**config.mk**
```make
export PLATFORM = ihp-sg13g2
export DESIGN_NAME = rr_burst_arbiter_flat
export DESIGN_NICKNAME = d
export VERILOG_FILES = /design/src/rtl/rr_burst_arbiter_if.sv /design/src/rtl/rr_burst_arbiter.sv /design/src/flat_wrapper.sv
export SDC_FILE = /design/constraint.sdc
export NUM_CORES = 1
export LEC_CHECK = 0
export ABC_CLOCK_PERIOD_IN_PS = 1600
export BUFFER_PORTS_ARGS = -buffer_cell sg13g2_buf_4
export CAP_MARGIN = 10
export CORE_MARGIN = 22
export CORE_UTILIZATION = 40
export DETAILED_ROUTE_END_ITERATION = 12
export PLACE_DENSITY = 0.74
export SYNTH_ARGS = -nofsm -noshare
export SYNTH_HDL_FRONTEND = slang
export SYNTH_SLANG_ARGS = --single-unit
```
**constraint.sdc**
```tcl
create_clock -name clk -period 1.6 [get_ports clk]
set_input_delay 0.32 -clock clk [delete_from_list [all_inputs] [get_ports clk]]
set_output_delay 0.32 -clock clk [all_outputs]
set_load 0.01 [all_outputs]
```
**src/rtl/rr_burst_arbiter_if.sv**
```systemverilog
// Requester/resource bundle for the round-robin burst arbiter.
// The slave modport is the arbiter's view; master is the surrounding fabric's view.
interface rr_burst_arbiter_if #(
    parameter int unsigned N  = 4,
    parameter int unsigned DW = 8
);
    localparam int unsigned IW = (N > 1) ? $clog2(N) : 1;

    logic [N-1:0]    req_valid;
    logic [N-1:0]    req_last;
    logic [N*DW-1:0] req_data;
    logic [N-1:0]    req_ready;

    logic            res_valid;
    logic            res_last;
    logic [DW-1:0]   res_data;
    logic            res_ready;

    logic [N-1:0]    grant;
    logic [IW-1:0]   res_sel;
    logic            busy;
    logic            timeout;

    modport slave (
        input  req_valid, req_last, req_data, res_ready,
        output req_ready, res_valid, res_last, res_data,
        output grant, res_sel, busy, timeout
    );

    modport master (
        output req_valid, req_last, req_data, res_ready,
        input  req_ready, res_valid, res_last, res_data,
        input  grant, res_sel, busy, timeout
    );
endinterface

```
**src/rtl/rr_burst_arbiter.sv**
```systemverilog
// Round-robin arbiter that locks one requester onto the shared resource for a whole burst.
// The owner is released after its last beat, or after TIMEOUT consecutive idle cycles.
module rr_burst_arbiter #(
    parameter int unsigned N       = 4,
    parameter int unsigned DW      = 8,
    parameter int unsigned TIMEOUT = 16
) (
    input  logic              clk,
    input  logic              rst,
    rr_burst_arbiter_if.slave bus
);
    localparam int unsigned IW    = (N > 1) ? $clog2(N) : 1;
    localparam int unsigned CW    = (TIMEOUT > 0) ? $clog2(TIMEOUT + 1) : 1;
    localparam bit          TO_EN = (TIMEOUT > 0);

    typedef enum logic {
        IDLE = 1'b0,
        BUSY = 1'b1
    } state_e;

    state_e        state_q, state_d;
    logic [IW-1:0] sel_q, sel_d;
    logic [IW-1:0] ptr_q, ptr_d;
    logic [N-1:0]  grant_q, grant_d;
    logic [CW-1:0] cnt_q, cnt_d;
    logic          timeout_q, timeout_d;

    logic [DW-1:0] lane_data [N];
    logic [IW-1:0] winner;
    logic          any_valid;
    logic          own_valid;
    logic          own_last;
    logic          last_fire;
    logic          idle_expire;
    logic [IW-1:0] next_ptr;

    for (genvar i = 0; i < N; i++) begin : g_lane
        assign lane_data[i] = bus.req_data[i*DW +: DW];
    end

    assign own_valid   = bus.req_valid[sel_q];
    assign own_last    = bus.req_last[sel_q];
    assign last_fire   = own_valid && bus.res_ready && own_last;
    assign idle_expire = TO_EN && !own_valid && ((32'(cnt_q) + 32'd1) == 32'(TIMEOUT));
    assign next_ptr    = (sel_q == IW'(N - 1)) ? '0 : sel_q + IW'(1);

    // First valid requester scanning upward from ptr, wrapping mod N.
    always_comb begin
        logic [IW-1:0] idx;
        winner    = '0;
        any_valid = 1'b0;
        idx       = '0;
        for (int unsigned k = 0; k < N; k++) begin
            idx = IW'((32'(ptr_q) + k) % N);
            if (!any_valid && bus.req_valid[idx]) begin
                any_valid = 1'b1;
                winner    = idx;
            end
        end
    end

    // Next-state: grant on any request, release on last beat or idle timeout.
    always_comb begin
        state_d   = state_q;
        sel_d     = sel_q;
        ptr_d     = ptr_q;
        grant_d   = grant_q;
        cnt_d     = cnt_q;
        timeout_d = 1'b0;

        case (state_q)
            IDLE: begin
                cnt_d = '0;
                if (any_valid) begin
                    state_d = BUSY;
                    sel_d   = winner;
                    grant_d = N'(1) << winner;
                end
            end
            BUSY: begin
                if (own_valid || !TO_EN) begin
                    cnt_d = '0;
                end else begin
                    cnt_d = cnt_q + CW'(1);
                end
                if (last_fire || idle_expire) begin
                    state_d   = IDLE;
                    sel_d     = '0;
                    grant_d   = '0;
                    ptr_d     = next_ptr;
                    cnt_d     = '0;
                    timeout_d = !last_fire;
                end
            end
            default: begin
                state_d = IDLE;
                sel_d   = '0;
                grant_d = '0;
                cnt_d   = '0;
            end
        endcase
    end

    always_ff @(posedge clk or posedge rst) begin
        if (rst) begin
            state_q   <= IDLE;
            sel_q     <= '0;
            ptr_q     <= '0;
            grant_q   <= '0;
            cnt_q     <= '0;
            timeout_q <= 1'b0;
        end else begin
            state_q   <= state_d;
            sel_q     <= sel_d;
            ptr_q     <= ptr_d;
            grant_q   <= grant_d;
            cnt_q     <= cnt_d;
            timeout_q <= timeout_d;
        end
    end

    // Beat path: only the owner sees ready; everything reads 0 while idle.
    always_comb begin
        bus.req_ready = '0;
        bus.res_valid = 1'b0;
        bus.res_last  = 1'b0;
        bus.res_data  = '0;
        if (state_q == BUSY) begin
            bus.req_ready[sel_q] = bus.res_ready;
            bus.res_valid        = own_valid;
            bus.res_last         = own_last;
            bus.res_data         = lane_data[sel_q];
        end
    end

    assign bus.grant   = grant_q;
    assign bus.res_sel = sel_q;
    assign bus.busy    = (state_q == BUSY);
    assign bus.timeout = timeout_q;
endmodule
```
**src/flat_wrapper.sv**
```systemverilog
// flat-port wrapper written by rule: the top's interface ports become plain ports
module rr_burst_arbiter_flat 
#(
    parameter int unsigned N       = 4,
    parameter int unsigned DW      = 8,
    parameter int unsigned TIMEOUT = 16
)
  (clk, rst, bus_req_valid, bus_req_last, bus_req_data, bus_res_ready, bus_req_ready, bus_res_valid, bus_res_last, bus_res_data, bus_grant, bus_res_sel, bus_busy, bus_timeout);
  rr_burst_arbiter_if #(.N(N), .DW(DW)) bus_i ();
  input  logic clk;
  input  logic rst;
  input wire logic [$bits(bus_i.req_valid)-1:0] bus_req_valid;
  input wire logic [$bits(bus_i.req_last)-1:0] bus_req_last;
  input wire logic [$bits(bus_i.req_data)-1:0] bus_req_data;
  input wire logic [$bits(bus_i.res_ready)-1:0] bus_res_ready;
  output wire logic [$bits(bus_i.req_ready)-1:0] bus_req_ready;
  output wire logic [$bits(bus_i.res_valid)-1:0] bus_res_valid;
  output wire logic [$bits(bus_i.res_last)-1:0] bus_res_last;
  output wire logic [$bits(bus_i.res_data)-1:0] bus_res_data;
  output wire logic [$bits(bus_i.grant)-1:0] bus_grant;
  output wire logic [$bits(bus_i.res_sel)-1:0] bus_res_sel;
  output wire logic [$bits(bus_i.busy)-1:0] bus_busy;
  output wire logic [$bits(bus_i.timeout)-1:0] bus_timeout;
  assign bus_i.req_valid = bus_req_valid;
  assign bus_i.req_last = bus_req_last;
  assign bus_i.req_data = bus_req_data;
  assign bus_i.res_ready = bus_res_ready;
  assign bus_req_ready = bus_i.req_ready;
  assign bus_res_valid = bus_i.res_valid;
  assign bus_res_last = bus_i.res_last;
  assign bus_res_data = bus_i.res_data;
  assign bus_grant = bus_i.grant;
  assign bus_res_sel = bus_i.res_sel;
  assign bus_busy = bus_i.busy;
  assign bus_timeout = bus_i.timeout;
  rr_burst_arbiter #(.N(N), .DW(DW), .TIMEOUT(TIMEOUT)) u_core (.clk(clk), .rst(rst), .bus(bus_i));
endmodule
```
==> results.sh, run 1 <==
export IMPL_dieArea_sq_um=12800
export IMPL_yosysSeqAreaShare_pct=38.43
export IMPL_final_antenna_net_count=0
export IMPL_fillerInstances=245
export IMPL_synth_area_sq_um=1912
export IMPL_hold_class="flop to flop"
export IMPL_yosys_top_cells_area="dfrbpq_1 (38%), mux4_1 (20%), and2_1 (4.7%)"
export IMPL_cts_resized=0
export IMPL_setup_viol=0
export IMPL_ioPinCount=65
export IMPL_endpoint_kind="output port"
export IMPL_fin_crit_ns=1.507
export IMPL_final_nets=220
export IMPL_tns_ns=0
export IMPL_taps=0
export IMPL_crit_required_ns=1.28
export IMPL_drv_fanout=0
export IMPL_syn2layout_area_growth_pct=49.62
export IMPL_p_per_area_nw_per_um2=696.8
export IMPL_hold_violations=0
export IMPL_final_period_utilization_pct=94.19
export IMPL_grt_pass1_wl_um=8020
export IMPL_wirelength_um=5320
export IMPL_syn_nets=147
export IMPL_synthCells=104
export IMPL_crit_fanout=8
export IMPL_start_util_pct=40.95
export IMPL_multi_input_area_sq_um=1063
export IMPL_layout_cells_non_filler=176
export IMPL_crit_path_max_incr_delay_ns=0.26
export IMPL_dp_cells=170
export IMPL_clk_transition_reported_paths_ns=0.04
export IMPL_die_h_um=113.1
export IMPL_total_leakage_power_nw=137.4
export IMPL_cp_cell_sequence="buf_2 -> buf_1 -> mux4_1 -> and2_1 -> buf_4"
export IMPL_yosysTopAreaCellShare_pct=38.43
export IMPL_vias_per_cell=5.824
export IMPL_power_switching_uw=583.1
export IMPL_cts_root_buf="buf_2"
export IMPL_vdd_drop_max_mv=4.657
export IMPL_critPathArrivalTime_ns=1.19
export IMPL_yosys_area_top_type="dfrbpq_1"
export IMPL_drt_iter0_markers=28
export IMPL_clk_latency_ns=0.17
export IMPL_io_buffers=64
export IMPL_wl_per_cell_um=30.23
export IMPL_final_setup_skew_ns=0.004548
export IMPL_synth_seq_cells=15
export IMPL_p_comb_share_pct=53.5
export IMPL_ys_types=27
export IMPL_detailed_place_hpwl_um=4617
export IMPL_drv_slew=0
export IMPL_grtUsageTotal_pct=6.123
export IMPL_core_rowCount=18
export IMPL_core_area_sq_um=4670
export IMPL_num_antenna_cells=0
export IMPL_clkSinkCount=15
export IMPL_rsz0062_at_grt="false"
export IMPL_grt_max_degree=9
export IMPL_status="finished, final reports clean"
export IMPL_vias=1025
export IMPL_dr_pass1_iters=4
export IMPL_drive_above_1_share_pct=40.91
export IMPL_die_w_um=113.1
export IMPL_final_cell_mix="buf_4 (64), dfrbpq_1 (15), mux4_1 (10), and2_1 (10)"
export IMPL_netSwitchingFraction_pct=29.25
export IMPL_grt_pass1_vias=1068
export IMPL_place_congestion=0.4891
export IMPL_drc=0
export IMPL_start_kind="flop"
export IMPL_post_cts_setup_buffer_count=0
export IMPL_clock_power_share_pct=7.2
export IMPL_clk_path_buf_depth=2
export IMPL_cts_inserted_buffers=5
export IMPL_syn_avg_cell_area_sq_um=18.39
export IMPL_gr_total_overflow=0
export IMPL_worst_slew_pin_slew_ns=0.3239
export IMPL_path_class="flop to output port"
export IMPL_final_common_cell="buf_4"
export IMPL_intPower_mw=1.411
export IMPL_cts_max_level=2
export IMPL_crit_slowest_cell="dfrbpq_1"
export IMPL_antenna_found_initial=0
export IMPL_cap_violations=0
export IMPL_cts_tree="built"
export IMPL_seqCellArea_sq_um=734.8
export IMPL_cts_hold_buf=0
export IMPL_p_seq_share_pct=39.3
export IMPL_relSlewSlack_pct=87.08
export IMPL_fmax_mhz=663.5
export IMPL_yosys_warnings=1
[per-stage QoR]
step	cell area (sq um)	hold WS, ns	util, %	power, mW	setup slack, ns
after floorplan	1912	0.2575	-	1.457	0.3063
after global placement	2811	0.2668	60.18	1.843	0.2945
after detailed placement	2811	0.2697	60.18	1.868	0.2317
after CTS	2861	0.2823	61.27	2.011	0.06784
after global routing	2861	0.2916	61.27	2.111	0.004954
final	2861	0.2791	61.27	1.994	0.09295
[sequential cells by signal, summed over array words and instances (netlist names)]
signal and count:
u_core.cnt_q 5, u_core.bus.grant 4, u_core.bus.res_sel 2, u_core.ptr_q 2
u_core.bus.busy 1, u_core.bus.timeout 1
[critical path: cells and delay by family, from the launching register on]
kind / cells / cell delay, ns
AND/OR/NAND/NOR: 1 / 0.09
multiplexers: 1 / 0.19
flip-flops: 1 / 0.26
buffers and inverters: 3 / 0.48
[metal layers]
metal   vias up  wire [um]  GRT usage, %
Metal5        -          0             0
Metal4        0        122             0
Metal3       22       1704         6.955
Metal2      469       3494         19.27
Metal1      534          -             -
[layout make-up]
| class | instances | share of cell area [%] |
|---|---|---|
| sequential | 15 | 25.68 |
| timing repair buffer | 72 | 34.62 |
| multi-input combinational | 79 | 37.16 |
| clock inverter | 1 | 0.1902 |
| inverter | 4 | 0.7609 |
| clock buffer | 5 | 1.585 |
[worst paths after layout]
kind	from	end	slack, ns	cells after the start
worst max-delay path	u_core.bus.res_sel[1]	bus_res_data[2]	0.09	5
worst min-delay path	u_core.cnt_q[4]	u_core.cnt_q[4]	0.28	1
worst max register to register	u_core.bus.res_sel[1]	u_core.bus.grant[0]	0.31	5
worst min register to register	u_core.cnt_q[4]	u_core.cnt_q[4]	0.28	1
max in group asynchronous	rst	u_core.bus.res_sel[1]	0.91	3
min in group asynchronous	rst	u_core.cnt_q[3]	0.45	2
[logic make-up after synthesis]
family                    count (synthesis)  share of synthesized area (%)
buffers and inverters                    10                          5.977
muxes                                    13                          22.77
xor gates and xnor gates                  4                          3.036
AOI/OAI and AO/OA                        12                          6.734
and+or+nand+nor                          50                          23.06
DFF                                      15                          38.43
[cell usage after synthesis (all sizes together)]
| master | number |
|---|---|
| and2 | 10 |
| inv | 4 |
| a22oi | 1 |
| or2 | 2 |
| xnor2 | 1 |
| nor4 | 1 |
| nand2b | 10 |
| nand4 | 1 |
| nor2b | 6 |
| xor2 | 3 |
| a221oi | 2 |
| nor2 | 9 |
| nand2 | 5 |
| mux4 | 10 |
| nor3 | 2 |
| nand3 | 3 |
| mux2 | 3 |
| a21o | 2 |
| dfrbpq | 15 |
| o21ai | 5 |
| a21oi | 2 |
| and3 | 1 |
| buf | 6 |
[power groups by stage]
stage	sequential (mW)	combinational, mW	clock [mW]
CTS	0.785	1.08	0.148
detailed placement	0.790	1.08	0
floorplan	0.761	0.696	0
global route	0.798	1.15	0.165
global placement	0.787	1.06	0
finish	0.783	1.07	0.144
No activity file was read; power rests on OpenSTA's default activity.
==> run 2: changes to the inputs <==
--- a/config.mk
+++ b/config.mk
@@ -5,13 +5,16 @@
 export SDC_FILE = /design/constraint.sdc
 export NUM_CORES = 1
 export LEC_CHECK = 0
+export ABC_AREA = 1
 export ABC_CLOCK_PERIOD_IN_PS = 1600
 export BUFFER_PORTS_ARGS = -buffer_cell sg13g2_buf_4
 export CAP_MARGIN = 10
+export CELL_PAD_IN_SITES_DETAIL_PLACEMENT = 0
+export CELL_PAD_IN_SITES_GLOBAL_PLACEMENT = 1
 export CORE_MARGIN = 22
-export CORE_UTILIZATION = 40
+export CORE_UTILIZATION = 34
 export DETAILED_ROUTE_END_ITERATION = 12
-export PLACE_DENSITY = 0.74
+export PLACE_DENSITY = 0.85
 export SYNTH_ARGS = -nofsm -noshare
 export SYNTH_HDL_FRONTEND = slang
 export SYNTH_SLANG_ARGS = --single-unit
==> constraint.sdc (replaced) <==
create_clock -name clk -period 1.6 [get_ports clk]
set_input_delay 0.32 -clock clk [delete_from_list [all_inputs] [get_ports clk]]
set_output_delay 0.32 -clock clk [all_outputs]
set_load 0.05 [all_outputs]
==> run 2 against run 1 <==
Against the previous run: synthesized cell count rose by 64%; sequential cell count did not move; largest power group unchanged; via count rose by 29%; clock-buffer cell count did not move; register-to-register slack got worse by 0.02 ns; synthesized area rose by 8.6%.
==> results.sh, run 2 <==
export IMPL_path_class="flop to output port"
export IMPL_drt_iter0_markers=47
export IMPL_crit_required_ns=1.28
export IMPL_io_buffers=64
export IMPL_postLayoutCellArea_sq_um=3112
export IMPL_syn_nets=214
export IMPL_drive_above_1_share_pct=34.68
export IMPL_power_total_mw=2.413
export IMPL_post_cts_setup_buffer_count=0
export IMPL_worst_slew_pin_slew_ns=0.2923
export IMPL_vdd_drop_max_mv=8.469
export IMPL_fillerInstances=372
export IMPL_final_setup_skew_ns=0.002631
export IMPL_clk_path_buf_depth=2
export IMPL_vias_per_cell=5.339
export IMPL_synthXorXnorAreaFrac_pct=1.398
export IMPL_muxShareOfSynthArea_pct=0
export IMPL_p_per_area_nw_per_um2=775.5
export IMPL_antenna_found_initial=0
export IMPL_yosys_top_cells_count="nand2_1 (43), nor2_1 (21), a22oi_1 (18)"
export IMPL_clk_latency_ns=0.18
export IMPL_yosysSeqAreaShare_pct=35.38
export IMPL_fmax_mhz=679.1
export IMPL_synth_compound_area_share_pct=15.52
export IMPL_syn_avg_cell_area_sq_um=12.15
export IMPL_synth_area_sq_um=2077
export IMPL_taps=0
export IMPL_critPathArrivalTime_ns=1.15
export IMPL_cts_inserted_buffers=5
export IMPL_ff2ff_setup_slack_ns=0.29
export IMPL_grt_pass1_vias=1414
export IMPL_largest_reg_flops=5
export IMPL_wl_per_cell_um=23.59
export IMPL_crit_fanout=8
export IMPL_hold_class="flop to flop"
export IMPL_ys_types=21
export IMPL_drv_fanout=0
export IMPL_grtUsageTotal_pct=5.700
export IMPL_synthSimpleGateAreaFrac_pct=38.96
export IMPL_final_nets=292
export IMPL_layout_cells_non_filler=248
export IMPL_final_cell_mix="buf_4 (69), nand2_1 (42), nor2_1 (21)"
export IMPL_syn2layout_area_growth_pct=49.78
export IMPL_gr_total_overflow=0
export IMPL_largest_register="u_core.cnt_q"
export IMPL_hold_violations=0
export IMPL_drv_slew=0
export IMPL_crit_end="bus_res_data[1]"
export IMPL_synth_comb_area_leader="simple AND/OR/NAND/NOR gates"
export IMPL_die_h_um=122.2
export IMPL_core_area_sq_um=5879
export IMPL_wirelength_um=5851
export IMPL_cts_resized=0
export IMPL_status="finished, final reports clean"
export IMPL_drc=0
export IMPL_cp_startpoint="u_core.bus.res_sel[0]"
export IMPL_yosys_cell_count_top_type="nand2_1"
export IMPL_endpoint_kind="output port"
export IMPL_grt_pass1_wl_um=9201
export IMPL_final_common_cell="buf_4"
export IMPL_setup_viol=0
export IMPL_core_rowCount=20
export IMPL_start_util_pct=35.34
export IMPL_yosysTopAreaCellShare_pct=35.38
export IMPL_grt_max_degree=9
export IMPL_yosys_top_cells_area="dfrbpq_1 (35%), nand2_1 (15%), a22oi_1 (9.4%)"
export IMPL_clkSinkCount=15
export IMPL_cts_root_buf="buf_4"
export IMPL_synth_main_ff_cell="dfrbpq_1"
export IMPL_dr_pass1_iters=4
export IMPL_detailed_place_hpwl_um=5063
export IMPL_synth_seq_cells=15
export IMPL_relSlewSlack_pct=88.34
export IMPL_dp_cells=242
export IMPL_cts_tree="built"
export IMPL_dieArea_sq_um=14930
export IMPL_start_kind="flop"
export IMPL_yosys_area_top_type="dfrbpq_1"
export IMPL_clk_transition_reported_paths_ns=0.04
export IMPL_tns_ns=0
export IMPL_fin_crit_ns=1.472
export IMPL_die_w_um=122.2
export IMPL_total_leakage_power_nw=190.2
export IMPL_r2r_start="u_core.bus.res_sel[0]"
export IMPL_rsz0062_at_grt="false"
export IMPL_place_congestion=0.4842
export IMPL_cap_violations=0
export IMPL_synthCells=171
export IMPL_cts_max_level=2
export IMPL_num_antenna_cells=0
export IMPL_utilization_pct=52.93
export IMPL_timing_rr_end="u_core.ptr_q[0]"
export IMPL_cts_hold_buf=0
export IMPL_final_antenna_net_count=0
export IMPL_yosys_warnings=1
export IMPL_vias=1324
export IMPL_final_period_utilization_pct=92.03
export IMPL_placed_area_sq_um=3025
export IMPL_ioPinCount=65
export IMPL_reg2reg_depth=8
[run 2: cell count changes in the layout (fill, tap and decap cells not counted), sizes merged, moves of 9 or more]
cell,change
nand2b,-10
nand2,+40
a22oi,+17
inv,+17
nor2,+16
a21oi,+9
mux4,-10
and2,-10
[run 2: layer usage]
metal   track usage, %  wire [um]
Metal2           15.64       3480
Metal3           8.140       2300
Metal4               0         71
Metal5               0          0
[run 2: final cells by class]
type / instances / area, sq um / share of cell area, %
Multi-Input combinational cell: 132 / 1165 / 37.43
Timing Repair Buffer: 74 / 1007 / 32.36
Sequential cell: 15 / 734.8 / 23.62
Inverter: 21 / 127.0 / 4.082
Clock buffer: 5 / 72.58 / 2.332
Clock inverter: 1 / 5.443 / 0.1749
[run 2: where the power goes]
part / switching, mW / total [mW] / internal, mW
combinational: 0.926 / 1.46 / 0.538
sequential: 0.0769 / 0.750 / 0.673
clock: 0.0829 / 0.199 / 0.116
[run 2: per-stage QoR]
step | hold WS (ns) | setup slack, ns
global route | 0.2882 | 0.01068
global placement | 0.2600 | 0.2657
finish | 0.2713 | 0.1275
detailed placement | 0.2624 | 0.2661
CTS | 0.2737 | 0.05615
floorplan | 0.2451 | 0.01751
[run 2: worst min-delay path by stage]
stage                          from              end  slack [ns]  cells past startpoint
floorplan           u_core.cnt_q[0]  u_core.cnt_q[0]        0.25                      1
global placement    u_core.cnt_q[0]  u_core.cnt_q[0]        0.26                      1
detailed placement  u_core.cnt_q[0]  u_core.cnt_q[0]        0.26                      1
CTS                 u_core.cnt_q[0]  u_core.cnt_q[0]        0.27                      1
global route        u_core.cnt_q[0]  u_core.cnt_q[0]        0.29                      1
finish              u_core.cnt_q[0]  u_core.cnt_q[0]        0.27                      1
[run 2: kinds of logic after synthesis]
family / Yosys count
simple gates: 98
compound gates: 32
buf+inv: 24
flops: 15
xor+xnor: 2
[run 2: critical path, stage by stage (launching register included)]
cell,delay (ns)
dfrbpq_1,0.29
inv_2,0.08
nor2_2,0.10
buf_2,0.16
a22oi_1,0.09
a21oi_1,0.10
buf_4,0.15
==> run 3: changes to the inputs <==
==> constraint.sdc (replaced) <==
create_clock -name clk -period 1.6 [get_ports clk]
set_input_delay 0.24 -clock clk [delete_from_list [all_inputs] [get_ports clk]]
set_output_delay 0.24 -clock clk [all_outputs]
set_load 0.05 [all_outputs]
==> run 3 against run 2 <==
Against the previous run: critical path depth did not move; clock-buffer cell count unchanged; via count grew 1.1%; critical path type unchanged; largest cell class unchanged.
==> results.sh, run 3 (synthesized netlist as in run 2, its figures left out) <==
export IMPL_io_buffers=64
export IMPL_path_class="flop to output port"
export IMPL_final_nets=292
export IMPL_cts_root_buf="buf_4"
export IMPL_place_congestion=0.4884
export IMPL_vias=1339
export IMPL_relSlewSlack_pct=87.44
export IMPL_cts_resized=0
export IMPL_fin_ws_ns=0.1600
export IMPL_critPathArrivalTime_ns=1.20
export IMPL_clk_path_buf_depth=2
export IMPL_dieArea_sq_um=14930
export IMPL_clk_transition_reported_paths_ns=0.03
export IMPL_holdPathEnd="u_core.cnt_q[0]"
export IMPL_drv_fanout=0
export IMPL_placed_area_sq_um=3025
export IMPL_crit_fanout=8
export IMPL_taps=0
export IMPL_rsz0062_at_grt="false"
export IMPL_drv_slew=0
export IMPL_die_w_um=122.2
export IMPL_wirelength_um=5793
export IMPL_wl_per_cell_um=23.36
export IMPL_cts_inserted_buffers=5
export IMPL_p_per_area_nw_per_um2=772.1
export IMPL_status="finished, final reports clean"
export IMPL_fillerInstances=360
export IMPL_setup_viol=0
export IMPL_cap_violations=0
export IMPL_ff2ff_setup_slack_ns=0.30
export IMPL_final_common_cell="buf_4"
export IMPL_die_h_um=122.2
export IMPL_grt_max_degree=9
export IMPL_cts_tree="built"
export IMPL_vias_per_cell=5.399
export IMPL_hold_violations=0
export IMPL_min_delay_start="u_core.cnt_q[0]"
export IMPL_final_antenna_net_count=0
export IMPL_syn2layout_area_growth_pct=49.34
export IMPL_multi_input_area_sq_um=1161
export IMPL_total_leakage_power_nw=191.5
export IMPL_worst_slew_pin_slew_ns=0.3149
export IMPL_drive_above_1_share_pct=33.06
export IMPL_final_period_utilization_pct=90.00
export IMPL_final_cell_mix="buf_4 (69), nand2_1 (43), nor2_1 (21)"
export IMPL_post_cts_setup_buffer_count=0
export IMPL_dr_pass1_iters=4
export IMPL_fmax_mhz=694.5
export IMPL_cts_max_level=2
export IMPL_seqCellArea_sq_um=734.8
export IMPL_ioPinCount=65
export IMPL_grt_pass1_vias=1392
export IMPL_whs_path_depth=1
export IMPL_hold_slack_ns=0.2670
export IMPL_detailed_place_hpwl_um=5085
export IMPL_num_antenna_cells=0
export IMPL_hold_class="flop to flop"
export IMPL_postLayoutCellArea_sq_um=3103
export IMPL_core_rowCount=20
export IMPL_fin_crit_ns=1.440
export IMPL_reg2reg_depth=8
export IMPL_drc=0
export IMPL_start_util_pct=35.34
export IMPL_crit_required_ns=1.36
export IMPL_r2r_start="u_core.bus.res_sel[0]"
export IMPL_tns_ns=0
export IMPL_largest_reg_flops=5
export IMPL_antenna_found_initial=0
export IMPL_grtUsageTotal_pct=5.672
export IMPL_gr_total_overflow=0
export IMPL_clk_latency_ns=0.18
export IMPL_start_kind="flop"
export IMPL_grt_pass1_wl_um=9129
export IMPL_dp_slack_ns=0.3055
export IMPL_final_setup_skew_ns=0.001773
export IMPL_vdd_drop_max_mv=7.889
export IMPL_clkSinkCount=15
export IMPL_endpoint_kind="output port"
export IMPL_timing_rr_end="u_core.ptr_q[0]"
export IMPL_largest_register="u_core.cnt_q"
export IMPL_drt_iter0_markers=50
export IMPL_core_area_sq_um=5879
export IMPL_cts_hold_buf=0
[run 3: cell types whose count changed in the layout (fill, tap and decap cells not counted)]
cell | before | now
buf_1 | 7 | 10
nand2_1 | 42 | 43
nand2_2 | 3 | 2
buf_2 | 3 | 0
[run 3: area by class of cell]
class | count | share of cell area, %
inverters | 21 | 4.094
flip-flops and latches | 15 | 23.68
repair buffers | 74 | 32.28
clock buffers | 5 | 2.339
multi-input cells | 132 | 37.43
clock inverters | 1 | 0.1754
[run 3: layer usage]
layer | track usage (%) | wire length [um] | vias to the layer above | share of wire (%)
Metal3 | 8.436 | 2332 | 6 | 40
Metal2 | 15.11 | 3371 | 593 | 58
Metal5 | 0 | 0 | - | 0
Metal1 | - | - | 740 | -
Metal4 | 0 | 89 | 0 | 1.5
[run 3: per-stage QoR]
step                      util (%)  power, mW  instances
after global placement       51.45      2.216        242
final                        52.78      2.396        248
after CTS                    52.78      2.414        248
after floorplan                  -      1.721        171
after detailed placement     51.45      2.210        242
after global routing         52.78      2.557        248
[run 3: worst max-delay path by stage]
stage | start | end
after floorplan | u_core.bus.res_sel[1] | u_core.ptr_q[0]
after global placement | u_core.bus.res_sel[0] | bus_res_data[7]
after detailed placement | u_core.bus.res_sel[0] | u_core.ptr_q[0]
after CTS | u_core.bus.res_sel[0] | bus_res_data[7]
after global routing | u_core.bus.res_sel[0] | bus_res_data[7]
final | u_core.bus.res_sel[0] | bus_res_data[7]
[run 3: where the power goes]
part	total [mW]	switching (mW)	internal (mW)
combinational	1.45	0.922	0.531
clock	0.197	0.0813	0.116
sequential	0.745	0.0722	0.673
total	2.40	1.08	1.32
[run 3: worst max-delay path, cell delays in order, from the launching register on]
cell and delay (ns):
dfrbpq_1 0.28, inv_2 0.09, nor2_2 0.10, buf_1 0.19, a22oi_1 0.12, a21oi_1 0.09, buf_4 0.15
